<file path="src/rtl/out_port_fifo_if.sv">
// CPU-write / device-drain bundle for out_port_fifo.
// OUT_PORT_FIFO_LAST_EN adds the last_data readback bus.
interface out_port_fifo_if #(
   parameter int WIDTH    = 32,
   parameter int CHANNELS = 2,
   parameter int SEL_W    = 3
);
   logic [WIDTH-1:0]          BusMuxOut;
   logic                      Out_portIn;
   logic [SEL_W-1:0]          out_sel;
   logic                      ovf_clr;
   logic [CHANNELS*WIDTH-1:0] dev_data;
   logic [CHANNELS-1:0]       dev_valid;
   logic [CHANNELS-1:0]       dev_ready;
   logic [CHANNELS-1:0]       port_full;
   logic [CHANNELS-1:0]       port_empty;
   logic [CHANNELS-1:0]       port_ovf;
`ifdef OUT_PORT_FIFO_LAST_EN
   logic [CHANNELS*WIDTH-1:0] last_data;

   modport master (
      output BusMuxOut, Out_portIn, out_sel, ovf_clr, dev_ready,
      input  dev_data, dev_valid, port_full, port_empty, port_ovf, last_data
   );
   modport slave (
      input  BusMuxOut, Out_portIn, out_sel, ovf_clr, dev_ready,
      output dev_data, dev_valid, port_full, port_empty, port_ovf, last_data
   );
`else
   modport master (
      output BusMuxOut, Out_portIn, out_sel, ovf_clr, dev_ready,
      input  dev_data, dev_valid, port_full, port_empty, port_ovf
   );
   modport slave (
      input  BusMuxOut, Out_portIn, out_sel, ovf_clr, dev_ready,
      output dev_data, dev_valid, port_full, port_empty, port_ovf
   );
`endif
endinterface

</file>
<file path="src/rtl/out_port_fifo.sv">
// Multi-channel output port: per-channel circular FIFOs written from the CPU bus, drained by valid/ready.
// Optional OUT_PORT_FIFO_LAST_EN keeps a per-channel copy of the last accepted word.
module out_port_fifo #(
   parameter int WIDTH    = 32,
   parameter int CHANNELS = 2,
   parameter int DEPTH    = 4,
   parameter int SEL_W    = 3
) (
   input  logic           clock,
   input  logic           clear,
   out_port_fifo_if.slave bus
);
   localparam int PTR_W = $clog2(DEPTH);
   localparam int CNT_W = PTR_W + 1;

   for (genvar c = 0; c < CHANNELS; c++) begin : g_ch
      logic [WIDTH-1:0] mem [DEPTH];
      logic [PTR_W-1:0] wptr;
      logic [PTR_W-1:0] rptr;
      logic [CNT_W-1:0] count;
      logic             ovf_q;
      logic             full;
      logic             empty;
      logic             sel_hit;
      logic             push;
      logic             pop;
      logic             drop;

      assign full  = (count == CNT_W'(DEPTH));
      assign empty = (count == '0);
      // c < CHANNELS always, so out-of-range selects never match any channel
      assign sel_hit = bus.Out_portIn && (bus.out_sel == SEL_W'(c));
      assign pop     = !empty && bus.dev_ready[c];
      assign push    = sel_hit && (!full || pop);
      assign drop    = sel_hit && full && !pop;

      always_ff @(posedge clock) begin
         if (clear) begin
            wptr  <= '0;
            rptr  <= '0;
            count <= '0;
            ovf_q <= 1'b0;
            for (int i = 0; i < DEPTH; i++) mem[i] <= '0;
         end else begin
            if (push) begin
               mem[wptr] <= bus.BusMuxOut;
               wptr      <= wptr + PTR_W'(1);
            end
            if (pop) rptr <= rptr + PTR_W'(1);
            case ({push, pop})
               2'b10:   count <= count + CNT_W'(1);
               2'b01:   count <= count - CNT_W'(1);
               default: count <= count;
            endcase
            if (drop)             ovf_q <= 1'b1;
            else if (bus.ovf_clr) ovf_q <= 1'b0;
         end
      end

      assign bus.dev_data[c*WIDTH +: WIDTH] = mem[rptr];
      assign bus.dev_valid[c]  = !empty;
      assign bus.port_full[c]  = full;
      assign bus.port_empty[c] = empty;
      assign bus.port_ovf[c]   = ovf_q;

`ifdef OUT_PORT_FIFO_LAST_EN
      logic [WIDTH-1:0] last_q;

      always_ff @(posedge clock) begin
         if (clear)     last_q <= '0;
         else if (push) last_q <= bus.BusMuxOut;
      end

      assign bus.last_data[c*WIDTH +: WIDTH] = last_q;
`endif
   end
endmodule

</file>
<file path="src/flat_wrapper.sv">
// flat-port wrapper written by rule: the top's interface ports become plain ports
module out_port_fifo_flat 
#(
   parameter int WIDTH    = 32,
   parameter int CHANNELS = 2,
   parameter int DEPTH    = 4,
   parameter int SEL_W    = 3
)
  (clock, clear, bus_BusMuxOut, bus_Out_portIn, bus_out_sel, bus_ovf_clr, bus_dev_ready, bus_dev_data, bus_dev_valid, bus_port_full, bus_port_empty, bus_port_ovf);
  out_port_fifo_if #(.WIDTH(WIDTH), .CHANNELS(CHANNELS), .SEL_W(SEL_W)) bus_i ();
  input  logic clock;
  input  logic clear;
  input wire logic [$bits(bus_i.BusMuxOut)-1:0] bus_BusMuxOut;
  input wire logic [$bits(bus_i.Out_portIn)-1:0] bus_Out_portIn;
  input wire logic [$bits(bus_i.out_sel)-1:0] bus_out_sel;
  input wire logic [$bits(bus_i.ovf_clr)-1:0] bus_ovf_clr;
  input wire logic [$bits(bus_i.dev_ready)-1:0] bus_dev_ready;
  output wire logic [$bits(bus_i.dev_data)-1:0] bus_dev_data;
  output wire logic [$bits(bus_i.dev_valid)-1:0] bus_dev_valid;
  output wire logic [$bits(bus_i.port_full)-1:0] bus_port_full;
  output wire logic [$bits(bus_i.port_empty)-1:0] bus_port_empty;
  output wire logic [$bits(bus_i.port_ovf)-1:0] bus_port_ovf;
  assign bus_i.BusMuxOut = bus_BusMuxOut;
  assign bus_i.Out_portIn = bus_Out_portIn;
  assign bus_i.out_sel = bus_out_sel;
  assign bus_i.ovf_clr = bus_ovf_clr;
  assign bus_i.dev_ready = bus_dev_ready;
  assign bus_dev_data = bus_i.dev_data;
  assign bus_dev_valid = bus_i.dev_valid;
  assign bus_port_full = bus_i.port_full;
  assign bus_port_empty = bus_i.port_empty;
  assign bus_port_ovf = bus_i.port_ovf;
  out_port_fifo #(.WIDTH(WIDTH), .CHANNELS(CHANNELS), .DEPTH(DEPTH), .SEL_W(SEL_W)) u_core (.clock(clock), .clear(clear), .bus(bus_i));
endmodule
</file>
<file path="config.mk">
export PLATFORM = asap7
export DESIGN_NAME = out_port_fifo_flat
export DESIGN_NICKNAME = d
export VERILOG_FILES = /design/src/rtl/out_port_fifo_if.sv /design/src/rtl/out_port_fifo.sv /design/src/flat_wrapper.sv
export SDC_FILE = /design/constraint.sdc
export NUM_CORES = 1
export LEC_CHECK = 0
export ABC_AREA = 1
export BUFFER_PORTS_ARGS = -buffer_cell BUFx3_ASAP7_75t_R
export CELL_PAD_IN_SITES_DETAIL_PLACEMENT = 0
export CELL_PAD_IN_SITES_GLOBAL_PLACEMENT = 1
export CORE_AREA = 1.2 1.2 21.6 21.8
export CORNER = TC
export CTS_CLUSTER_SIZE = 25
export DETAILED_ROUTE_END_ITERATION = 16
export DIE_AREA = 0 0 22.8 23
export PLACE_DENSITY_LB_ADDON = 0.15
export SLEW_MARGIN = 15
export SYNTH_ARGS = -nofsm -noshare
export SYNTH_HDL_FRONTEND = slang
export SYNTH_SLANG_ARGS = --single-unit
</file>
<file path="constraint.sdc">
# times in ps, capacitances in fF
create_clock -name clock -period 565 [get_ports clock]
set_clock_uncertainty 5 [all_clocks]
set_input_delay 84.75 -clock clock [delete_from_list [all_inputs] [get_ports clock]]
set_output_delay 84.75 -clock clock [all_outputs]
set_load 5 [all_outputs]
</file>
# Word level (Yosys, flattened, before mapping)
# Memory sizes are Yosys's and may differ from the RTL's. A register that Yosys moved wholly into a read port is not among the register bits.
# Cells that the tools add are included.
[op_classes]
mux = 23
add_sub_neg = 8
reduce_logical = 27
eq_ne = 7
[ops]
columns = ["op", "count"]
rows = [
  ["$mux 32", 2],
  ["$reduce_or 32->1", 2],
  ["$mux 1", 13],
  ["$mux 2", 6],
  ["$pmux 3 s2", 2],
  ["$logic_and 1x1->1", 10],
  ["$logic_not 3->1", 3],
  ["$add 2x1->2 const B", 4],
  ["$reduce_bool 2->1", 4],
  ["$add 3x1->3 const B", 2],
  ["$eq 3x3->1 const B", 2],
  ["$logic_not 1->1", 6],
  ["$sub 3x1->3 const B", 2],
  ["$eq 2x1->1 const B", 2],
  ["$eq 2x2->1 const B", 2],
  ["$eq 3x1->1 const B", 1],
  ["$logic_or 1x1->1", 2],
]
[totals]
mem_bits_rw = 256
out_inout_bits = 72
ff_bits = 16
mem_count = 2
inputBits = 41
elab_cells = 75
[mem_list]
columns = ["name", "depth", "word_bits", "rd", "rd_clocked_by_memory_dff", "wr", "line", "rtl"]
rows = [
  ["u_core.g_ch[0].mem", 4, 32, 1, 1, 4, "out_port_fifo.sv:17", "logic [WIDTH-1:0] mem [DEPTH];"],
  ["u_core.g_ch[1].mem", 4, 32, 1, 1, 4, "out_port_fifo.sv:17", ""],
]

# Logic depth before layout (Yosys ltp)
# Gate-level depths: netlist (run 1).
[depth]
word_depth = 10
depth_mapped = 9

# Least setup slack after synthesis (run 1)
# OpenSTA, ideal clock, no wires.
[synth_path]
path_type = "input to register"
from = "input port bus_out_sel[1]"
to = "memory u_core.g_ch[1].mem[0][22]"
path_slack_ps = 262.8
cell_stages = 9
arrival_time_ps = 279.4
setup_ps = 17.7
cell_sequence = "INVx1 -> NAND2x2 -> NOR2x2 -> OAI21x1 -> NOR2x2 -> BUFx4f -> BUFx4f -> AND3x1 -> AO21x2"
[synth_lines]
columns = ["element", "line", "rtl"]
rows = [
  ["start, declared", "flat_wrapper.sv:15", "input wire logic [$bits(bus_i.out_sel)-1:0] bus_out_sel;"],
  ["end, declared", "out_port_fifo.sv:17", ""],
]

==> results.md, run 1 <==
- Outcome: completed
- Placed insts: 1692
- Diode count: 0
- Synth area leaders: DFFHQNx1, AO21x1, AND3x1
- Placer Congestion: 0.5379
- Antenna Violating Nets Remaining: 0
- CTS sink cnt: 276
- Most common library cells after synthesis: AO21x1, DFFHQNx1, INVx1
- Core Region: 412.3 um^2
- PwrDens: 6906 mW/mm^2
- Register bit total from synthesis: 276
- Cts hold-fix bufs: 0
- Setup TNS: 0 ps
- DRC errors left: 0
- Reg2reg path depth: 7
- WL per Instance: 2.658 um
- CP endpoint kind: primary output
- Share of cells above drive strength 1: 17.67%
- Final min period: 534.7 ps
- Congestion Overflow GR: 0
- Worst min path class: in -> reg
- Most frequent cell after synthesis: AO21x1
- Die width: 22.80 um
- Maximum vdd drop: 0.002041 V
- Initial drt markers: 355
- # fillers: 2196
- Top FF cell, synth: DFFHQNx1
- Sequential cell area: 80.51 um^2
- Clock buffer depth: 3
- Gate count of the mapped netlist: 1527
- Postcts setup bufs: 0
- Top cell type's share of synthesized area: 43.57%
- Tightest Pin Transition: 273.6 ps
- I/O Buffers: 112
- Nets@finish: 1620
- Vias in the first global route: 12030
- Number of vias per cell: 7.603
- Worst slew margin: 14.51%
- Multi-input gate area: 83.69 um^2
- Largest net degree at the start of global routing: 98
- Final Hold Vio Count: 0
- Crit Path Class: reg -> out
- Synthesis Warnings: 1
- Vias: 13320
- Die height: 23 um
- Inserted Clock Buffers: 35
- CTS tree: done
- Final worst-path cycle share: 94.64%
- Leakage power total: 195.3 nW
- Worst-Skew Late Latency: 93 ps
- Max frequency: 1870 MHz
- Max H-tree Level: 2
- RSZ-0062 raised after global routing: false
- Num ports: 113
- Final WL: 4.657 mm
- Non-filler cells in the finished layout: 1752
- Hold path start: bus_ovf_clr
- Critical path arrival: 445 ps
- Setup violations, final: 0
- Hold path endpoint: u_core.g_ch[0].ovf_q$_SDFFE_PP0P_
- Yosys top cell by area: DFFHQNx1
- Pins Over Slew Limit: 0
- Site Rows: 75
- RR Endpoint: u_core.g_ch[0].mem[1][15]$_SDFFCE_PN0P_
- Mapped Area: 184.7 um^2
- Asr flop ratio synth: 0%
- Root Buffer: BUFx4
- Worst R2R Setup Slack: 185 ps
- CP max FO: 33
- Worst Hold Depth: 3
- Post-cts sizing count: 0
- First-pass GRT wire length: 6.933 mm
- Mean post-synth cell area: 0.1210 um^2
- Yosys cell types: 27
- 1st-pass router iterations: 4
- CP Launch Type: flop
- Total GRT Usage: 10.34%
- CP required: 475 ps
- Area grow syn2layout: 8.224%
- Syn_nets: 1568
- Maxcap violations: 0
- Register area share after synthesis: 43.57%
- Worst flop-to-flop path startpoint: u_core.g_ch[0].count[0]$_SDFFE_PP0P_
- DP HPWL: 2.818 mm
- Total die area: 524.4 um^2
- Initial Utilization: 44.81%
- Reg clk slew, reported paths: 15 ps
==> cells by family (layout without fill, tap and decap cells) <==
kind of cell              Yosys count  count (layout)  synth area share, %
buffers and inverters             372             447                11.14
DFF                               276             276                43.57
xor gates and xnor gates            4               4               0.3473
and+or+nand+nor                   326             326                15.95
AOI/OAI and AO/OA                 549             549                28.99
==> state kept, by name, summed over array words and instances, names as in the netlist, named ones only <==
name	count
u_core.g_ch.wptr	4
u_core.g_ch.count	6
u_core.g_ch.ovf_q	2
u_core.g_ch.mem	256
u_core.g_ch.rptr	4
==> placed cells by master, fill, tap and decap left out, types with 2 or more instances in the layout <==
cell type and n:
AND2x2 2, AND2x4 2, AND3x1 200, AO21x1 390, AO21x2 60, AO22x1 2
AOI21x1 17, BUFx2 12, BUFx3 131, BUFx4 5, BUFx4f 10, BUFx6f 2
BUFx8 32, DFFHQNx1 274, DFFHQNx2 2, INVx1 246, INVx2 7, NAND2x1 85
NAND3x1 3, NOR2x1 20, NOR2x2 4, NOR3x1 4, OA21x2 7, OAI21x1 9
OAI22x1 64, OR3x1 3, OR4x1 2, XOR2x2 4
==> how the worst max path moves through the flow <==
stage                   startpoint                                      end  slack [ps]  depth (start not counted)
floorplan           bus_out_sel[1]  u_core.g_ch[1].mem[0][22]$_SDFFCE_PN0P_         263                          9
global placement              flop                         bus_dev_data[12]         130                          6
detailed placement            flop                         bus_dev_data[12]         129                          6
CTS                           flop                         bus_dev_data[12]          28                          6
global route                  flop                          bus_dev_data[2]           8                          6
finish                        flop                          bus_dev_data[2]          30                          6
==> routing by layer <==
metal / wire (um) / part of all wire [%] / track usage, % / up-vias
M7: 0 / 0 / 0 / -
M6: 0 / 0 / 0 / 0
M5: 114 / 2.4 / 1.910 / 0
M4: 368 / 7.9 / 2.307 / 112
M3: 2256 / 48 / 21.10 / 682
M2: 1917 / 41 / 24.82 / 7363
M1: - / - / - / 5163
==> where the power goes <==
part	internal [mW]	switching, mW	total (mW)
Sequential	0.593	0.00726	0.600
Clock	0.267	0.208	0.475
Combinational	0.119	0.186	0.305
Total	0.979	0.402	1.38
==> per-stage QoR <==
| step | instance area [um^2] | power (mW) | util [%] | hold WS [ps] | setup slack [ps] |
|---|---|---|---|---|---|
| 4_1_cts | 199.9 | 1.386 | 48.50 | 14.30 | 27.81 |
| 3_5_place_dp | 191.6 | 0.9262 | 46.47 | 46.84 | 129.1 |
| 2_1_floorplan | 184.7 | 0.8463 | - | 45.51 | 262.8 |
| 3_3_place_gp | 191.6 | 0.9259 | 46.47 | 47.37 | 130.5 |
| 5_1_grt | 199.9 | 1.417 | 48.50 | 11.28 | 8.081 |
| 6_report | 199.9 | 1.381 | 48.50 | 18.75 | 30.26 |
==> layout make-up <==
| cell class | instances | share of cell area [%] |
|---|---|---|
| tap | 150 | 2.188 |
| timing repair buffer | 133 | 5.878 |
| sequential | 276 | 40.27 |
| clock buffer | 60 | 4.179 |
| multi-input combinational | 879 | 41.86 |
| inverter | 254 | 5.623 |
==> worst max-delay path, stage by stage, from the launching register on <==
cell and delay, ps:
DFFHQNx1 50, BUFx3 54, INVx1 123, AO21x1 48, AO21x1 24, NAND2x1 18, BUFx3 26
No activity file was read; power rests on OpenSTA's default activity.
==> run 2: changes to the inputs <==
--- a/config.mk
+++ b/config.mk
@@ -5,15 +5,14 @@
 export SDC_FILE = /design/constraint.sdc
 export NUM_CORES = 1
 export LEC_CHECK = 0
-export ABC_AREA = 1
 export BUFFER_PORTS_ARGS = -buffer_cell BUFx3_ASAP7_75t_R
 export CELL_PAD_IN_SITES_DETAIL_PLACEMENT = 0
 export CELL_PAD_IN_SITES_GLOBAL_PLACEMENT = 1
-export CORE_AREA = 1.2 1.2 21.6 21.8
+export CORE_AREA = 1.2 1.2 21.8 22
 export CORNER = TC
 export CTS_CLUSTER_SIZE = 25
 export DETAILED_ROUTE_END_ITERATION = 16
-export DIE_AREA = 0 0 22.8 23
+export DIE_AREA = 0 0 23 23.2
 export PLACE_DENSITY_LB_ADDON = 0.15
 export SLEW_MARGIN = 15
 export SYNTH_ARGS = -nofsm -noshare
==> run 2 against run 1 <==
Cell area is 0.88% higher. Sequential share of layout area is 0.34 points lower. Via count is 4.5% lower. Global-route usage is 1.3 points lower. Worst setup slack better by 0.30 ps. Maximum frequency hardly changed. Clock power is 1% lower. Core utilization is 0.60 points lower. First-iteration DRC count is 17% lower. Critical path type unchanged. Critical endpoint is now bus_dev_data[16]. Largest cell class unchanged.
==> results.md, run 2 <==
- Diode count: 0
- Setup TNS: 0 ps
- Clock buffer depth: 3
- 1st-pass router iterations: 4
- Maxcap violations: 0
- Sw Pwr: 0.2567 mW
- Crit Path Class: reg -> out
- Syn_nets: 1482
- Synth area leaders: DFFHQNx1, AO21x1, OAI21x1
- Multi-input gate area: 85.02 um^2
- Max reg flops: 256
- DRC errors left: 0
- Top FF cell, synth: DFFHQNx1
- Leakage power total: 206.9 nW
- Nets@finish: 1533
- Max frequency: 1871 MHz
- Initial drt markers: 295
- Gate count of the mapped netlist: 1441
- Most frequent cells in the layout: DFFHQNx1, INVx1, AO21x1
- Critical path arrival: 445 ps
- Mapped Area: 188.0 um^2
- Setup violations, final: 0
- Vias: 12710
- I/O Buffers: 112
- Most common library cells after synthesis: DFFHQNx1, INVx1, AO21x1
- Power Internal: 0.8745 mW
- Largest net degree at the start of global routing: 65
- Congestion Overflow GR: 0
- Synthesis Warnings: 1
- Yosys top cell by area: DFFHQNx1
- RSZ-0062 raised after global routing: false
- # fillers: 2159
- Num ports: 113
- Hold Slack: 12.24 ps
- CP Cell Sequence: BUFx3, INVx1, OA211x2, AO21x1, BUFx3
- Largest regs: u_core.g_ch.mem (256), u_core.g_ch.count (6)
- CTS tree: done
- Initial Utilization: 44.64%
- Commonest non-fill, non-tap cell in the layout: DFFHQNx1
- CP max FO: 33
- Crit path largest cell delay: 106 ps
- Logic pwr share: 6.4%
- Die height: 23.20 um
- Area grow syn2layout: 7.292%
- CP required: 475 ps
- Max H-tree Level: 2
- Reg clk slew, reported paths: 16 ps
- Post-cts sizing count: 0
- Crit-path most repeated cell: BUFx3
- Clock share of power: 41.3%
- Final Hold Vio Count: 0
- Core Region: 421.1 um^2
- Seq pwr share: 52.3%
- Register bank with the most flops: u_core.g_ch.mem
- CTS sink cnt: 276
- First-pass GRT wire length: 6.217 mm
- Yosys cell types: 35
- Register bit total from synthesis: 276
- Placer Congestion: 0.5341
- Die width: 23 um
- Sequential cell area: 80.54 um^2
- Sw Share: 22.69%
- Vias in the first global route: 11330
- Final worst-path cycle share: 94.59%
- Share of cells above drive strength 1: 27.89%
- WL per Instance: 2.450 um
- Root Buffer: BUFx4
- Antenna Violating Nets Remaining: 0
- Site Rows: 76
- Postcts setup bufs: 0
- Top cell type's share of synthesized area: 42.82%
- Final min period: 534.4 ps
- Outcome: completed
- Cts hold-fix bufs: 0
- DP HPWL: 2.557 mm
- Number of vias per cell: 7.636
- Maximum vdd drop: 0.001523 V
- Total GRT Usage: 9.085%
- CP endpoint kind: primary output
- Worst min path class: in -> reg
- Inserted Clock Buffers: 35
- Tightest Pin Transition: 260.7 ps
- Worst-Skew Late Latency: 93 ps
- Total die area: 533.6 um^2
- Worst slew margin: 18.52%
- Asr flop ratio synth: 0%
- Pins Over Slew Limit: 0
- Register area share after synthesis: 42.82%
- Critical path's slowest cell: INVx1
- Mean post-synth cell area: 0.1304 um^2
- PwrDens: 5610 mW/mm^2
- Final WL: 4.079 mm
- Most frequent cell after synthesis: DFFHQNx1
- CP Launch Type: flop
## run 2: power groups by stage
stage / combinational (mW) / clock [mW] / sequential [mW]
finish: 0.0721 / 0.468 / 0.592
global placement: 0.0717 / 0 / 0.610
detailed placement: 0.0730 / 0 / 0.610
CTS: 0.0732 / 0.475 / 0.592
global route: 0.0764 / 0.496 / 0.591
floorplan: 0.0491 / 0 / 0.609
## run 2: routing by layer
layer / wire length [um] / track usage (%) / part of all wire, % / up-vias
M5: 109 / 1.894 / 2.7 / 0
M7: 0 / 0 / 0 / -
M6: 0 / 0 / 0 / 0
M2: 1812 / 23.43 / 44 / 7063
M1: - / - / - / 4973
M4: 315 / 2.029 / 7.7 / 109
M3: 1841 / 17.11 / 45 / 569
## run 2: stage by stage
stage          cells  total power, mW  instance area, um^2  setup WS (ps)  utilization (%)
2_1_floorplan   1441           0.6582                188.0          264.1                -
3_3_place_gp    1603           0.6817                192.9          125.1            45.82
3_5_place_dp    1607           0.6831                193.5          128.2            45.96
4_1_cts         1665            1.140                201.7          23.03            47.89
5_1_grt         1665            1.164                201.7          3.670            47.89
6_report        1665            1.131                201.7          30.55            47.89
## run 2: kinds of logic after synthesis
family | synth area share, %
flops | 42.82
simple gates | 13.67
compound gates | 31.22
xor+xnor | 0.3413
buf+inv | 11.95
## run 2: cell type report
type	count	area share [%]
repair buffers	136	6.261
flip-flops and latches	276	39.94
inverters	248	5.401
multi-input cells	795	42.16
well taps	152	2.198
clock buffers	58	4.049
## run 2: worst paths after layout
path                                                              from                                     end  slack, ps  cells past startpoint
worst max-delay path                                              flop                        bus_dev_data[16]         31                      5
worst min-delay path                                       bus_ovf_clr       u_core.g_ch[0].ovf_q$_SDFFE_PP0P_         12                      3
worst max register to register    u_core.g_ch[0].count[0]$_SDFFE_PP0P_  u_core.g_ch[0].mem[1][8]$_SDFFCE_PN0P_        191                      5
worst min register to register  u_core.g_ch[0].mem[0][3]$_SDFFCE_PN0P_  u_core.g_ch[0].mem[0][3]$_SDFFCE_PN0P_         58                      2
## run 2: critical path, delay by kind of cell, from the launching register on
kind	cells	cell delay, ps
DFF	1	49
buffers and inverters	3	182
AOI/OAI and AO/OA	2	113
==> run 3: changes to the inputs <==
==> constraint.sdc (replaced) <==
# times in ps, capacitances in fF
create_clock -name clock -period 620 [get_ports clock]
set_clock_uncertainty 5 [all_clocks]
set_input_delay 93 -clock clock [delete_from_list [all_inputs] [get_ports clock]]
set_output_delay 93 -clock clock [all_outputs]
set_load 5 [all_outputs]
==> run 3 against run 2 <==
Worst setup slack better by 37 ps. Highest routed layer unchanged. Combinational power is 8.9% lower. Via count is 2.6% lower. Global-route usage is 0.39 points lower. Largest cell class unchanged. First-iteration DRC count is 5.8% higher.
==> results.md, run 3 (synthesis gave the netlist of run 2 again) <==
- Outcome: completed
- Final worst-path cycle share: 89.16%
- RSZ-0062 raised after global routing: false
- Seq pwr share: 52.3%
- Vias: 12380
- Hold path start: bus_ovf_clr
- Final Hold Vio Count: 0
- Antenna Violating Nets Remaining: 0
- CP required: 522 ps
- Initial drt markers: 312
- Maximum vdd drop: 0.001381 V
- Area grow syn2layout: 7.222%
- First-pass GRT wire length: 5.999 mm
- Placer Congestion: 0.5263
- Power Internal: 0.7987 mW
- Final min period: 552.8 ps
- Largest regs: u_core.g_ch.mem (256), u_core.g_ch.count (6)
- Total die area: 533.6 um^2
- Worst setup margin: 67.23 ps
- Num ports: 113
- Critical path arrival: 455 ps
- Post-DP Area: 193.0 um^2
- Share of cells above drive strength 1: 27.80%
- Root Buffer: BUFx4
- Largest net degree at the start of global routing: 86
- DRC errors left: 0
- Worst min path class: in -> reg
- Commonest non-fill, non-tap cell in the layout: DFFHQNx1
- Postcts setup bufs: 0
- Reg clk slew, reported paths: 16 ps
- Sw Pwr: 0.2329 mW
- Post-cts sizing count: 0
- Max reg flops: 256
- Cts hold-fix bufs: 0
- Nets@finish: 1530
- Core Region: 421.1 um^2
- RR Endpoint: u_core.g_ch[1].mem[3][8]$_DFFE_PP_
- Leakage power total: 206.5 nW
- Final WL: 3.902 mm
- 1st-pass router iterations: 4
- CP max FO: 33
- Die height: 23.20 um
- CP endpoint kind: primary output
- Placed insts: 1602
- Sw Share: 22.57%
- CTS tree: done
- Final Cell Area: 201.5 um^2
- Logic pwr share: 6.4%
- Total GRT Usage: 8.694%
- Register bank with the most flops: u_core.g_ch.mem
- Max H-tree Level: 2
- Vias in the first global route: 11100
- Max frequency: 1809 MHz
- WL per Instance: 2.346 um
- Clock buffer depth: 3
- CTS sink cnt: 276
- Worst-Skew Late Latency: 94 ps
- Crit Path Class: reg -> out
- Setup violations, final: 0
- Reg2reg path depth: 6
- Hold path endpoint: u_core.g_ch[0].ovf_q$_SDFFE_PP0P_
- Diode count: 0
- Worst R2R Setup Slack: 225 ps
- Site Rows: 76
- Number of vias per cell: 7.446
- Hold Slack: 18.51 ps
- I/O Buffers: 112
- Pins Over Slew Limit: 0
- CP Launch Type: flop
- Most frequent cells in the layout: DFFHQNx1, INVx1, AO21x1
- Die width: 23 um
- Worst slew margin: 12.52%
- Maxcap violations: 0
- Tightest Pin Transition: 279.9 ps
- Inserted Clock Buffers: 35
- DP HPWL: 2.449 mm
- Setup TNS: 0 ps
- Clock share of power: 41.4%
- Worst Hold Depth: 3
- DP Worst Slack: 155.2 ps
- Initial Utilization: 44.64%
- Congestion Overflow GR: 0
- Worst flop-to-flop path startpoint: u_core.g_ch[1].count[1]$_SDFFE_PP0P_
- PwrDens: 5119 mW/mm^2
- Non-filler cells in the finished layout: 1663
==> run 3: power by group through the flow <==
stage / clock network [mW] / registers [mW] / logic, mW
floorplan: 0 / 0.555 / 0.0448
global placement: 0 / 0.556 / 0.0649
detailed placement: 0 / 0.556 / 0.0662
CTS: 0.434 / 0.539 / 0.0664
global route: 0.453 / 0.538 / 0.0694
finish: 0.427 / 0.539 / 0.0657
==> run 3: cell type report <==
| type | instances | area [um^2] |
|---|---|---|
| multi-input combinational | 795 | 85.02 |
| sequential | 276 | 80.54 |
| clock buffer | 59 | 8.238 |
| inverter | 248 | 10.89 |
| fill | 2218 | 219.5 |
| timing repair buffer | 133 | 12.42 |
| tap | 152 | 4.432 |
==> run 3: worst max-delay path by stage <==
stage,endpoint,slack [ps],depth (start not counted)
global route,bus_dev_data[18],47,5
finish,bus_dev_data[18],67,5
global placement,u_core.g_ch[1].mem[1][7]$_SDFFCE_PN0P_,160,5
CTS,bus_dev_data[17],68,5
floorplan,u_core.g_ch[0].mem[2][10]$_SDFFCE_PN0P_,311,7
detailed placement,u_core.g_ch[1].mem[1][10]$_SDFFCE_PN0P_,155,5
==> run 3: metal layers <==
| metal | wire length [um] | GRT usage, % |
|---|---|---|
| M7 | 0 | 0 |
| M6 | 0 | 0 |
| M5 | 106 | 1.834 |
| M4 | 266 | 2.051 |
| M3 | 1737 | 16.22 |
| M2 | 1791 | 22.45 |
==> run 3: critical path, cell delays in order (launching register included) <==
cell and delay [ps]:
DFFHQNx1 50, BUFx3 50, INVx1 99, OA211x2 88, AO21x1 30, BUFx3 27
==> run 3: per-stage QoR <==
| step | utilization, % | power [mW] |
|---|---|---|
| after floorplan | - | 0.5998 |
| final | 47.86 | 1.032 |
| after detailed placement | 45.84 | 0.6222 |
| after CTS | 47.79 | 1.039 |
| after global placement | 45.70 | 0.6208 |
| after global routing | 47.86 | 1.060 |
